File: src/rtl/uart_rx_fifo.sv
// uart_rx_fifo: 8N1 UART receiver feeding a small circular FIFO.
//   clk_core  core clock
//   reset     asynchronous, active-high reset
//   rx        raw serial input (asynchronous, idle high)
//   rd_data   byte at FIFO head, valid while rd_valid=1
//   rd_valid  FIFO not empty
//   rd_pop    single-cycle strobe removing the head byte
//   overrun   sticky: byte completed while FIFO full (dropped)
//   frame_err sticky: stop bit sampled low (dropped)
//   err_clr   clears both sticky flags (a same-cycle set wins)
//   cts_n     1 = host must stop sending (registered from level)
//   level     current FIFO occupancy 0..2**FIFO_AW
module uart_rx_fifo #(
  parameter int unsigned CLKS_PER_BIT = 416,
  parameter int unsigned FIFO_AW      = 4,
  parameter int unsigned CTS_MARGIN   = 4
) (
  input  logic             clk_core,
  input  logic             reset,
  input  logic             rx,
  output logic [7:0]       rd_data,
  output logic             rd_valid,
  input  logic             rd_pop,
  output logic             overrun,
  output logic             frame_err,
  input  logic             err_clr,
  output logic             cts_n,
  output logic [FIFO_AW:0] level
);

  localparam int unsigned DEPTH = 2 ** FIFO_AW;
  localparam int unsigned CW    = $clog2(CLKS_PER_BIT);
  localparam logic [CW-1:0]      BIT_RELOAD  = CW'(CLKS_PER_BIT - 1);
  localparam logic [CW-1:0]      HALF_RELOAD = CW'(CLKS_PER_BIT / 2 - 1);
  localparam logic [FIFO_AW:0]   FULL_LVL    = (FIFO_AW + 1)'(DEPTH);
  localparam logic [FIFO_AW:0]   CTS_LVL     = (FIFO_AW + 1)'(DEPTH - CTS_MARGIN);

  typedef enum logic [2:0] {S_IDLE, S_START, S_DATA, S_STOP, S_BREAK} state_t;

  state_t       state;
  logic         rx_m, rx_s;
  logic [CW-1:0] cnt;
  logic         strobe;
  logic [2:0]   bit_idx;
  logic [7:0]   rx_byte;
  logic         push_q;

  // Two-flop synchroniser; idle-high reset value avoids a spurious start.
  always_ff @(posedge clk_core or posedge reset) begin
    if (reset) begin
      rx_m <= 1'b1;
      rx_s <= 1'b1;
    end else begin
      rx_m <= rx;
      rx_s <= rx_m;
    end
  end

  always_comb begin
    strobe = (cnt == '0);
  end

  // Receiver FSM. push_q is a one-cycle request; rx_byte stays stable
  // until the next DATA state, so the FIFO can write it on the next edge.
  always_ff @(posedge clk_core or posedge reset) begin
    if (reset) begin
      state     <= S_IDLE;
      cnt       <= '0;
      bit_idx   <= '0;
      rx_byte   <= '0;
      push_q    <= 1'b0;
      frame_err <= 1'b0;
    end else begin
      push_q <= 1'b0;
      if (err_clr) frame_err <= 1'b0;
      if (state == S_START || state == S_DATA || state == S_STOP)
        cnt <= strobe ? BIT_RELOAD : cnt - 1'b1;
      case (state)
        S_IDLE: begin
          if (!rx_s) begin
            cnt   <= HALF_RELOAD;
            state <= S_START;
          end
        end
        S_START: begin
          if (strobe) begin
            if (rx_s) begin
              state <= S_IDLE;
            end else begin
              state   <= S_DATA;
              bit_idx <= '0;
            end
          end
        end
        S_DATA: begin
          if (strobe) begin
            rx_byte[bit_idx] <= rx_s;
            bit_idx          <= bit_idx + 1'b1;
            if (bit_idx == 3'd7) state <= S_STOP;
          end
        end
        S_STOP: begin
          if (strobe) begin
            if (rx_s) begin
              push_q <= 1'b1;
              state  <= S_IDLE;
            end else begin
              frame_err <= 1'b1;
              state     <= S_BREAK;
            end
          end
        end
        S_BREAK: begin
          if (rx_s) state <= S_IDLE;
        end
        default: state <= S_IDLE;
      endcase
    end
  end

  logic [7:0]         mem [DEPTH];
  logic [FIFO_AW-1:0] wr_ptr, rd_ptr, rd_ptr_nx;
  logic [FIFO_AW:0]   level_nx;
  logic               do_pop, do_push;
  logic [7:0]         head_nx;

  always_comb begin
    do_pop    = rd_pop && (level != '0);
    do_push   = push_q && ((level != FULL_LVL) || do_pop);
    rd_ptr_nx = do_pop ? rd_ptr + 1'b1 : rd_ptr;
    level_nx  = level;
    if (do_push && !do_pop)      level_nx = level + 1'b1;
    else if (!do_push && do_pop) level_nx = level - 1'b1;
    // Bypass when the new head is the slot being written this cycle.
    head_nx = (do_push && (wr_ptr == rd_ptr_nx)) ? rx_byte : mem[rd_ptr_nx];
  end

  always_ff @(posedge clk_core or posedge reset) begin
    if (reset) begin
      for (int unsigned i = 0; i < DEPTH; i++) mem[i] <= '0;
      wr_ptr   <= '0;
      rd_ptr   <= '0;
      level    <= '0;
      rd_valid <= 1'b0;
      rd_data  <= '0;
      overrun  <= 1'b0;
      cts_n    <= 1'b1;
    end else begin
      if (do_push) begin
        mem[wr_ptr] <= rx_byte;
        wr_ptr      <= wr_ptr + 1'b1;
      end
      rd_ptr   <= rd_ptr_nx;
      level    <= level_nx;
      rd_valid <= (level_nx != '0);
      if (level_nx != '0) rd_data <= head_nx;
      cts_n <= (level >= CTS_LVL);
      if (push_q && !do_push) overrun <= 1'b1;
      else if (err_clr)       overrun <= 1'b0;
    end
  end

endmodule

File: config.mk
export PLATFORM = ihp-sg13g2
export DESIGN_NAME = uart_rx_fifo
export DESIGN_NICKNAME = d
export VERILOG_FILES = /design/src/rtl/uart_rx_fifo.sv
export SDC_FILE = /design/constraint.sdc
export NUM_CORES = 1
export LEC_CHECK = 0
export CORE_ASPECT_RATIO = 0.75
export CORE_MARGIN = 25
export CORE_UTILIZATION = 50
export DETAILED_ROUTE_END_ITERATION = 12
export DONT_BUFFER_PORTS = 1
export PLACE_DENSITY_LB_ADDON = 0.25
export SKIP_CTS_REPAIR_TIMING = 1
export SLEW_MARGIN = 5
export SYNTH_ARGS = -nofsm -noshare
export SYNTH_HDL_FRONTEND = slang
export SYNTH_SLANG_ARGS = --single-unit
File: constraint.sdc
create_clock -name clk_core -period 5 [get_ports clk_core]
set_input_delay 0.5 -clock clk_core [delete_from_list [all_inputs] [get_ports clk_core]]
set_output_delay 0.5 -clock clk_core [all_outputs]
set_load 0.02 [all_outputs]
# Word-level counts from Yosys, hierarchy flattened
# Index checks and enable logic that the tools add are counted.
dict set report op_classes {
  n_addsub 6
  multipliers 0
  n_div 0
  magnitude_cmp 6
  n_eq_ne 14
  shifts 0
  muxes 39
  bitwise_logic 2
  reduce_logical 22
}
# operator count
set ops {}
lappend ops {{$bwmux W128} 1}
lappend ops {{$mux W9} 4}
lappend ops {{$bmux W8 S4} 1}
lappend ops {{$demux W8 S4} 1}
lappend ops {{$mux W8} 4}
lappend ops {{$mux W3} 10}
lappend ops {{$pmux W3 S5} 1}
lappend ops {{$ne A2 B2 Y1 const B} 6}
lappend ops {{$ge A5 B5 Y1 const B} 2}
lappend ops {{$mux W1} 10}
lappend ops {{$mux W5} 2}
lappend ops {{$not A4 Y5} 2}
lappend ops {{$reduce_bool A5 Y1} 2}
lappend ops {{$logic_not A9 Y1} 1}
lappend ops {{$sub A9 B1 Y9 const B} 1}
lappend ops {{$add A4 B1 Y4 const B} 2}
lappend ops {{$bwmux W8} 1}
lappend ops {{$logic_and A1 B1 Y1} 8}
lappend ops {{$eq A3 B2 Y1 const B} 2}
lappend ops {{$eq A3 B3 Y1 const B} 2}
lappend ops {{$pmux W3 S2} 1}
lappend ops {{$reduce_and A6 Y1} 1}
lappend ops {{$add A5 B1 Y5 const B} 1}
lappend ops {{$ge A5 B4 Y1 const B} 1}
lappend ops {{18 further kinds} 22}
dict set report word_totals {
  reg_bits 179
  latchBits 0
  mem_bits_rw 0
  rom_bits 0
  input_bits 5
  out_inout_bits 17
  wordCells 120
  mem_count 0
}

# Depth between registers and ports, before layout
# Gate-level depths: netlist (run 1).
dict set report depth {
  ltp_word 9
  depth_mapped 13
  depth_no_buf 9
}

# Worst setup path after synthesis (run 1)
# OpenSTA, ideal clock, no wires.
dict set report synth_timing {
  kind {in2reg}
  startpoint {input port rd_pop}
  endpoint {register rd_data[1]}
  setup_ps 122
  arrival_time_ps 1708
  required_time_ps 4878
  path_slack_ps 3170
  path_stages 10
  n_path_buf 3
  cell_sequence {buf_1 and3_1 o21ai_1 xor2_1 buf_8 buf_4 mux4_1 a22oi_1 and3_1 o21ai_1}
}
dict set report synth_via {
  elab_chain_len 8
  word_cells_on_any_way 18
  cone_classes {eq/ne (1); mux (7); bitwise (1); reduce/logical (9)}
}
# element line_no
set synth_lines {}
lappend synth_lines {{start, declared} 23} ;# input logic rd_pop,
lappend synth_lines {{$logic_and A1 B1 Y1 (*)} 128} ;# do_pop = rd_pop && (level != '0);
lappend synth_lines {{branches (longest 7 deep; another with $bmux W8 S4)} --}
lappend synth_lines {{end signal, assigned} 156} ;# if (level_nx != '0) rd_data <= head_nx;
lappend synth_lines {{end, declared} 21} ;# output logic [7:0] rd_data,
# Mark *: on every way between the ends. The select of a mux whose other input is x is not followed.
# A chain may end at the register's enable or synchronous reset.

# Worst setup path in the final report (run 1)
dict set report layout_timing {
  startpoint {register level[1]}
  endpoint {register rd_data[1]}
}
dict set report layout_via {
  elab_chain_len 9
  word_cells_on_any_way 22
  cone_classes {add/sub (2); eq/ne (2); mux (7); bitwise (1); reduce/logical (10)}
}
# element line_no
set layout_lines {}
lappend layout_lines {{start, declared} 28} ;# output logic [FIFO_AW:0] level
lappend layout_lines {{start signal, assigned} 154} ;# level <= level_nx;
lappend layout_lines {{branches (longest 9 deep; another with $bmux W8 S4)} --}
# Several ways; the timed one is not identified. The select of a mux whose other input is x is not followed.

==> impl_metrics.ini, run 1 <==
[pwr]
p_int_mw = 3.440
powerDensity_mw_per_mm2 = 258.7
finalPower_mw = 4.402
leakage_nw = 979.8
combPwrFrac_pct = 18.2
p_seq_share_pct = 49.5
ir_drop_mv = 2.548
p_switching_mw = 0.9617
switching_share_pct = 21.85
power.share.clock_pct = 32.3

[worst_setup_path]
crit_path_top_delay_cell = xnor2_1
cp_max_fo = 8
critPathKind = flop to flop
crit_required_ps = 5250
cp-start-kind = flop
crit_chain = nor4_2 -> a21oi_2 -> xnor2_1 -> buf_1 -> buf_1 -> mux4_1 -> a22oi_1 -> and3_1 -> o21ai_1
cpPeakStageDelay_ps = 520
worst_setup_path_end_kind = flop
cp.arrival_ps = 3010
worst_path_most_repeated_cell = buf_1

[die]
start_util_pct = 50.71
ioPinCount = 22
coreArea_mm2 = 0.03077
die_width_um = 254.0
fp-row-count = 40
num_tap_cells = 0
die-area_mm2 = 0.05156
die_h_um = 203

[logic_synthesis]
yosys_register_bits = 179
synth.distinct_cells = 32
yosys_warnings = 1
syn-num-nets = 749
netlist_instances = 744
ys_seq_area_share_pct = 56.19
syn-cell-area_mm2 = 0.01561
avgSynthCellArea_um2 = 20.98

[finish]
final_common_cell = dfrbpq_1
area_delta_synth_final_pct = 9.034
nets = 797
final_cell_mix = dfrbpq_1 (179), mux2_1 (141), nand2_1 (72)
num-fill-cells = 1524
drive_gt1_share_pct = 6.600
final_cells = 803
antenna_cells = 0

[route]
vias_per_cell = 6.999
via_count = 5620
routed_wl_um = 28140
wl_per_cell_um = 35.05
first_iter_violations = 376
dr_wl_metal3_um = 13560
highest_layer = Metal4
dr.pass1.iters = 4
ant_nets = 0
metal4_length_um = 664
post-route-drc-count = 0
wl_metal2_um = 13920

[timing]
final_max_slew_viol_count = 0
tns_ps = 0
worst_clock_skew_ps = 10.57
finalHoldViolCount = 0
setup_violations = 0
relSlewSlack_pct = 70.64
rsz0062_at_grt = false
finalCriticalPeriod_ps = 2761
tightestPinTransition_ps = 736.3
timing.hold.ws_ps = 174.0
drv_fanout = 1
max_freq_ghz = 0.3622
finalCritPeriodShare_pct = 55.22

[global_routing]
grt_pass1_wl_um = 43910
antenna_found_initial = 0
grt.overflow.total = 0
grt_max_degree = 17
grt_pass1_vias = 6047
grt_usage_pct = 7.367

[job]
max_cap_viol_count = 0

[placement]
dp_hpwl_um = 20380
place_congestion = 0.4784
numPortBuffers = 0
place_inst = 741

[hold_path]
hold_class = input pin to flop

[outcome]
outcome = finished, violations left
violations = max-fanout violations

[clock_tree]
cts_buffer_depth = 3
insertion_delay_ps = 380
numCtsBuffers = 49
root_buffer = buf_8
clkTransAtPathRegs_ps = 30
htreeDepth = 5
cts_tree = built
clkSinkCount = 179
[flip-flops by register name (all words and copies together) (netlist names), 3 cells and up]
| name | cells |
|---|---|
| mem | 128 |
| cnt | 9 |
| rd_data | 8 |
| rx_byte | 8 |
| level | 5 |
| rd_ptr | 4 |
| wr_ptr | 4 |
| bit_idx | 3 |
| state | 3 |
[metal layers]
metal	vias to the layer above	track usage, %
Metal1	2827	-
Metal2	2689	17.46
Metal3	104	12.45
Metal4	0	0.06702
Metal5	-	0
[cells in the mapped netlist (all sizes together)]
master  count  area share (%)
dfrbpq    179              56
mux2      141              16
buf        72             4.3
nand2      72             3.3
inv        36             1.3
nand3      34             2.0
o21ai      34             2.0
nor2       30             1.4
a21oi      21             1.3
mux4       16             3.9
xnor2      13             1.2
a22oi      11            0.76
and3       11            0.90
nand2b     11            0.64
nand4      11            0.77
nor2b      11            0.64
nor3       10            0.58
nor4        9            0.70
a21o        4            0.33
nand3b      4            0.33
or3         4            0.33
and2        3            0.17
xor2        3            0.28
or2         2            0.12
or4         2            0.19
[path summary, 6_finish.rpt]
check                           startpoint    endpoint  slack [ps]  cells past startpoint
worst min register to register        rx_m        rx_s         190                      0
max in group asynchronous            reset    mem[113]        3360                      6
worst max register to register    level[1]  rd_data[1]        2240                      9
worst max-delay path              level[1]  rd_data[1]        2240                      9
worst min-delay path                    rx        rx_m         170                      1
min in group asynchronous            reset        rx_m         270                      1
[stage by stage]
stage	utilization [%]	setup WS [ps]	area [µm²]
floorplan	-	1252	15610
global placement	50.18	2387	15440
detailed placement	50.18	2280	15440
CTS	55.29	2243	17020
global route	55.29	2089	17020
finish	55.29	2239	17020
[area by class of cell]
| class | instances | area [µm²] | area share (%) |
|---|---|---|---|
| flip-flops and latches | 179 | 8769 | 51.54 |
| repair buffers | 69 | 500.8 | 2.943 |
| clock inverters | 13 | 70.76 | 0.4159 |
| clock buffers | 49 | 1504 | 8.840 |
| inverters | 36 | 208.7 | 1.226 |
| multi-input cells | 457 | 5962 | 35.04 |
[worst max-delay path: cells and delay by family, from the launching register on]
family	cells	cell delay (ps)
AO/OA/AOI/OAI	3	410
XOR/XNOR	1	520
buffers and inverters	2	670
flip-flops	1	290
multiplexers	1	290
AND/OR/NAND/NOR	2	460
[logic make-up after synthesis]
| family | after synthesis | share of synthesized area [%] |
|---|---|---|
| and+or+nand+nor | 214 | 12.09 |
| muxes | 157 | 20.30 |
| buffers and inverters | 108 | 5.604 |
| DFF | 179 | 56.19 |
| xor gates and xnor gates | 16 | 1.488 |
| AOI/OAI and AO/OA | 70 | 4.323 |
[power groups by stage]
| stage | Combinational (mW) | Sequential [mW] | Clock [mW] |
|---|---|---|---|
| after floorplan | 0.703 | 2.18 | 0 |
| after global placement | 0.773 | 2.20 | 0 |
| after detailed placement | 0.791 | 2.20 | 0 |
| after global routing | 0.858 | 2.19 | 1.50 |
| after CTS | 0.796 | 2.18 | 1.43 |
| final | 0.800 | 2.18 | 1.42 |
Note: power is estimated with default switching activity, not from simulation.
==> run 2: changes to the inputs <==
==> constraint.sdc (replaced) <==
create_clock -name clk_core -period 2.3 [get_ports clk_core]
set_input_delay 0.23 -clock clk_core [delete_from_list [all_inputs] [get_ports clk_core]]
set_output_delay 0.23 -clock clk_core [all_outputs]
set_load 0.02 [all_outputs]
==> run 2 against run 1 <==
The flow still finishes with violations (max-fanout violations). Clock power is 120% higher. Global-route usage is 0.26 points higher. Highest routed layer unchanged. Utilization is 0.64 points higher.
==> impl_metrics.ini, run 2 (synthesis results as in run 1) <==
[route]
post-route-drc-count = 0
vias_per_cell = 7.144
dr.pass1.iters = 4
wl_per_cell_um = 35.57
first_iter_violations = 377
routed_wl_um = 29210
via_count = 5865
ant_nets = 0

[die]
die-area_mm2 = 0.05156
die_width_um = 254.0
ioPinCount = 22
die_h_um = 203
fp-row-count = 40
start_util_pct = 50.71
coreArea_mm2 = 0.03077
num_tap_cells = 0

[job]
max_cap_viol_count = 0

[timing]
setup_violations = 0
tightestPinTransition_ps = 616.0
drv_fanout = 1
setup_ws_ps = 176.0
tns_ps = 0
finalHoldViolCount = 0
finalCriticalPeriod_ps = 2124
relSlewSlack_pct = 75.43
timing.hold.ws_ps = 38.26
worst_clock_skew_ps = 6.430
rsz0062_at_grt = false
finalCritPeriodShare_pct = 92.35
final_max_slew_viol_count = 0
max_freq_ghz = 0.4708

[placement]
dp_slack_ps = 211.2
placed_area_mm2 = 0.01560
numPortBuffers = 0
place_inst = 757
place_congestion = 0.4917
dp_hpwl_um = 21340

[global_routing]
antenna_found_initial = 0
grt_pass1_vias = 6099
grt_pass1_wl_um = 45190
grt_max_degree = 17
grt.overflow.total = 0
grt_usage_pct = 7.624

[clock_tree]
root_buffer = buf_8
cts_tree = built
clkTransAtPathRegs_ps = 30
cts_buffer_depth = 3
htreeDepth = 5
insertion_delay_ps = 380
numCtsBuffers = 49
clkSinkCount = 179

[finish]
fin_util_pct = 55.93
final_cell_mix = dfrbpq_1 (179), mux2_1 (141), buf_1 (74)
top_regs = mem (128), cnt (9)
final_common_cell = dfrbpq_1
drive_gt1_share_pct = 7.917
largest_reg_flops = 128
nets = 815
finalInstanceArea_mm2 = 0.01721
antenna_cells = 0
final_cells = 821
top_register = mem
area_delta_synth_final_pct = 10.29
num-fill-cells = 1556

[outcome]
outcome = finished, violations left
violations = max-fanout violations

[pwr]
p_seq_share_pct = 49.1
power.share.clock_pct = 32.2
combPwrFrac_pct = 18.7
switching_share_pct = 22.12
finalPower_mw = 9.649
leakage_nw = 963.5
p_int_mw = 7.513
powerDensity_mw_per_mm2 = 560.6
ir_drop_mv = 8.056
p_switching_mw = 2.134

[worst_setup_path]
critPathKind = flop to flop
cp_max_fo = 8
cp-start-kind = flop
crit_required_ps = 2540
cp.arrival_ps = 2370
worst_setup_path_end_kind = flop

[hold_path]
hold_class = input pin to flop
run 2: changes by cell type in the layout (fill, tap and decap cells not counted):
cell,change
buf_2,+8
inv_2,+1
inv_1,-1
buf_1,+5
dlygate4sd3_1,+2
buf_8,+1
buf_4,+2
run 2: worst max-delay path, stage by stage (launching register included):
cell and delay [ps]:
dfrbpq_1 280, nor4_2 230, a21oi_2 190, xnor2_1 290, buf_1 230, buf_2 180, nor2_2 110, nand3_1 80
nand4_1 190, and3_1 130, o21ai_1 90
run 2: routing by layer:
layer | up-vias | wire [µm] | track usage [%]
Metal1 | 2860 | - | -
Metal2 | 2870 | 15160 | 18.54
Metal3 | 135 | 13340 | 12.48
Metal4 | 0 | 708 | 0.1089
Metal5 | - | 0 | 0
run 2: power groups by stage:
stage	clock network [mW]	logic, mW	registers, mW
floorplan	0	1.53	4.72
global placement	0	1.74	4.77
detailed placement	0	1.78	4.78
CTS	3.11	1.78	4.74
global route	3.25	1.93	4.76
finish	3.10	1.81	4.74
run 2: path summary, 6_finish.rpt:
kind / start / endpoint / slack (ps) / depth (start not counted)
max in group asynchronous: reset / mem[118] / 1500 / 5
min in group asynchronous: reset / state[1] / 120 / 2
max: level[3] / rd_data[5] / 180 / 10
min reg2reg: rx_m / rx_s / 190 / 0
max reg2reg: level[3] / rd_data[5] / 180 / 10
min: rd_pop / overrun / 40 / 3
run 2: layout make-up:
cell class / count / area, µm² / area share (%)
multi-input combinational: 457 / 5962 / 34.64
clock inverter: 13 / 70.76 / 0.4111
clock buffer: 49 / 1504 / 8.739
sequential: 179 / 8769 / 50.95
inverter: 36 / 210.5 / 1.223
timing repair buffer: 87 / 694.9 / 4.038
==> run 3: changes to the inputs <==
--- a/config.mk
+++ b/config.mk
@@ -11,6 +11,7 @@
 export DETAILED_ROUTE_END_ITERATION = 12
 export DONT_BUFFER_PORTS = 1
 export PLACE_DENSITY_LB_ADDON = 0.25
+export REMOVE_ABC_BUFFERS = 1
 export SKIP_CTS_REPAIR_TIMING = 1
 export SLEW_MARGIN = 5
 export SYNTH_ARGS = -nofsm -noshare
==> run 3 against run 2 <==
The run still ends with max-fanout violations unresolved. Highest routed layer unchanged. Total power down 0.61%. Critical path depth unchanged. Final cell count down 0.37%. Wire length down 8.5%. Non-clock buffer count down 3. Utilization down 0.14 points. Register-to-register slack about the same. Global-route usage down 0.66 points. Sequential share of layout area up 0.12 points.
==> impl_metrics.ini, run 3 (synthesis results as in run 1) <==
[pwr]
ir_drop_mv = 25.06
finalPower_mw = 9.590
leakage_nw = 973.1
powerDensity_mw_per_mm2 = 558.5

[timing]
timing.hold.ws_ps = 61.83
setup_ws_ps = 172.2
drv_fanout = 1
finalHoldViolCount = 0
finalCriticalPeriod_ps = 2128
tightestPinTransition_ps = 831.5
max_freq_ghz = 0.4700
setup_violations = 0
worst_clock_skew_ps = 7.573
relSlewSlack_pct = 66.84
finalCritPeriodShare_pct = 92.51
rsz0062_at_grt = false
final_max_slew_viol_count = 0

[clock_tree]
numCtsBuffers = 49
clkSinkCount = 179
cts_buffer_depth = 3
clkTransAtPathRegs_ps = 30
htreeDepth = 5
root_buffer = buf_8
cts_tree = built
insertion_delay_ps = 370

[finish]
antenna_cells = 0
final_cell_mix = dfrbpq_1 (179), mux2_1 (141), buf_1 (73)
area_delta_synth_final_pct = 10.02
ff_latch_area_mm2 = 0.008769
largest_reg_flops = 128
multi_input_area_mm2 = 0.005962
top_regs = mem (128), cnt (9)
top_register = mem
nets = 812
fin_util_pct = 55.80
drive_gt1_share_pct = 7.579
num-fill-cells = 1513
final_common_cell = dfrbpq_1

[placement]
numPortBuffers = 0
dp_hpwl_um = 19600
dp_slack_ps = 191.5
place_congestion = 0.4718

[global_routing]
grt.overflow.total = 0
antenna_found_initial = 0
grt_pass1_wl_um = 41880
grt_usage_pct = 6.964
grt_max_degree = 17
grt_pass1_vias = 5988

[die]
die_h_um = 203
num_tap_cells = 0
die_width_um = 254.0
start_util_pct = 50.71
ioPinCount = 22
die-area_mm2 = 0.05156
coreArea_mm2 = 0.03077
fp-row-count = 40

[route]
ant_nets = 0
vias_per_cell = 6.885
first_iter_violations = 293
dr.pass1.iters = 4
post-route-drc-count = 0
routed_wl_um = 26720
wl_per_cell_um = 32.66
via_count = 5632

[job]
max_cap_viol_count = 0

[hold_path]
hold_class = input pin to flop

[outcome]
violations = max-fanout violations
outcome = finished, violations left

[worst_setup_path]
critPathKind = flop to flop
rrSetupSlack_ps = 170
worst_setup_path_end_kind = flop
crit_required_ps = 2550
cp-start-kind = flop
cp_max_fo = 8
cp.arrival_ps = 2370
[run 3: changes by cell type in the layout (fill, tap and decap cells not counted)]
cell	change
buf_8	-1
inv_1	+1
buf_2	-1
inv_2	-1
buf_1	-1
[run 3: worst paths after layout]
path,startpoint,to,depth (start not counted)
max in group asynchronous,reset,mem[41],5
max reg2reg,level[2],rd_data[6],10
min reg2reg,rx_m,rx_s,0
min,rd_pop,overrun,3
max,level[2],rd_data[6],10
min in group asynchronous,reset,rx_byte[3],1
[run 3: stage by stage]
step	instances	instance area (µm²)	setup TNS, ps
finish	818	17170	0
detailed placement	754	15560	0
global route	818	17170	0
CTS	816	17140	0
global placement	754	15560	0
floorplan	672	14940	-219670
[run 3: worst max-delay path, stage by stage, from the launching register on]
cell      delay (ps)
dfrbpq_1         170
buf_1            190
nor4_2           280
a21oi_2          200
xnor2_1          170
buf_2            200
buf_1            220
mux4_1           280
a22oi_1           90
and3_1           140
o21ai_1           70
[run 3: layout make-up]
type                    count  share of cell area (%)
flip-flops and latches    179                   51.07
inverters                  36                   1.215
multi-input cells         457                   34.72
repair buffers             84                   3.815
clock inverters            13                  0.4121
clock buffers              49                   8.760
[run 3: where the power goes]
part / internal (mW) / switching, mW
registers: 4.54 / 0.168
logic: 0.878 / 0.931
clock network: 2.08 / 0.992
[run 3: layer usage]
metal | wire, µm | share of wire [%] | up-vias | track usage [%]
Metal5 | 0 | 0 | - | 0
Metal4 | 590 | 2.2 | 0 | 0
Metal3 | 13310 | 50 | 87 | 12.42
Metal2 | 12810 | 48 | 2674 | 15.73
Metal1 | - | - | 2871 | -
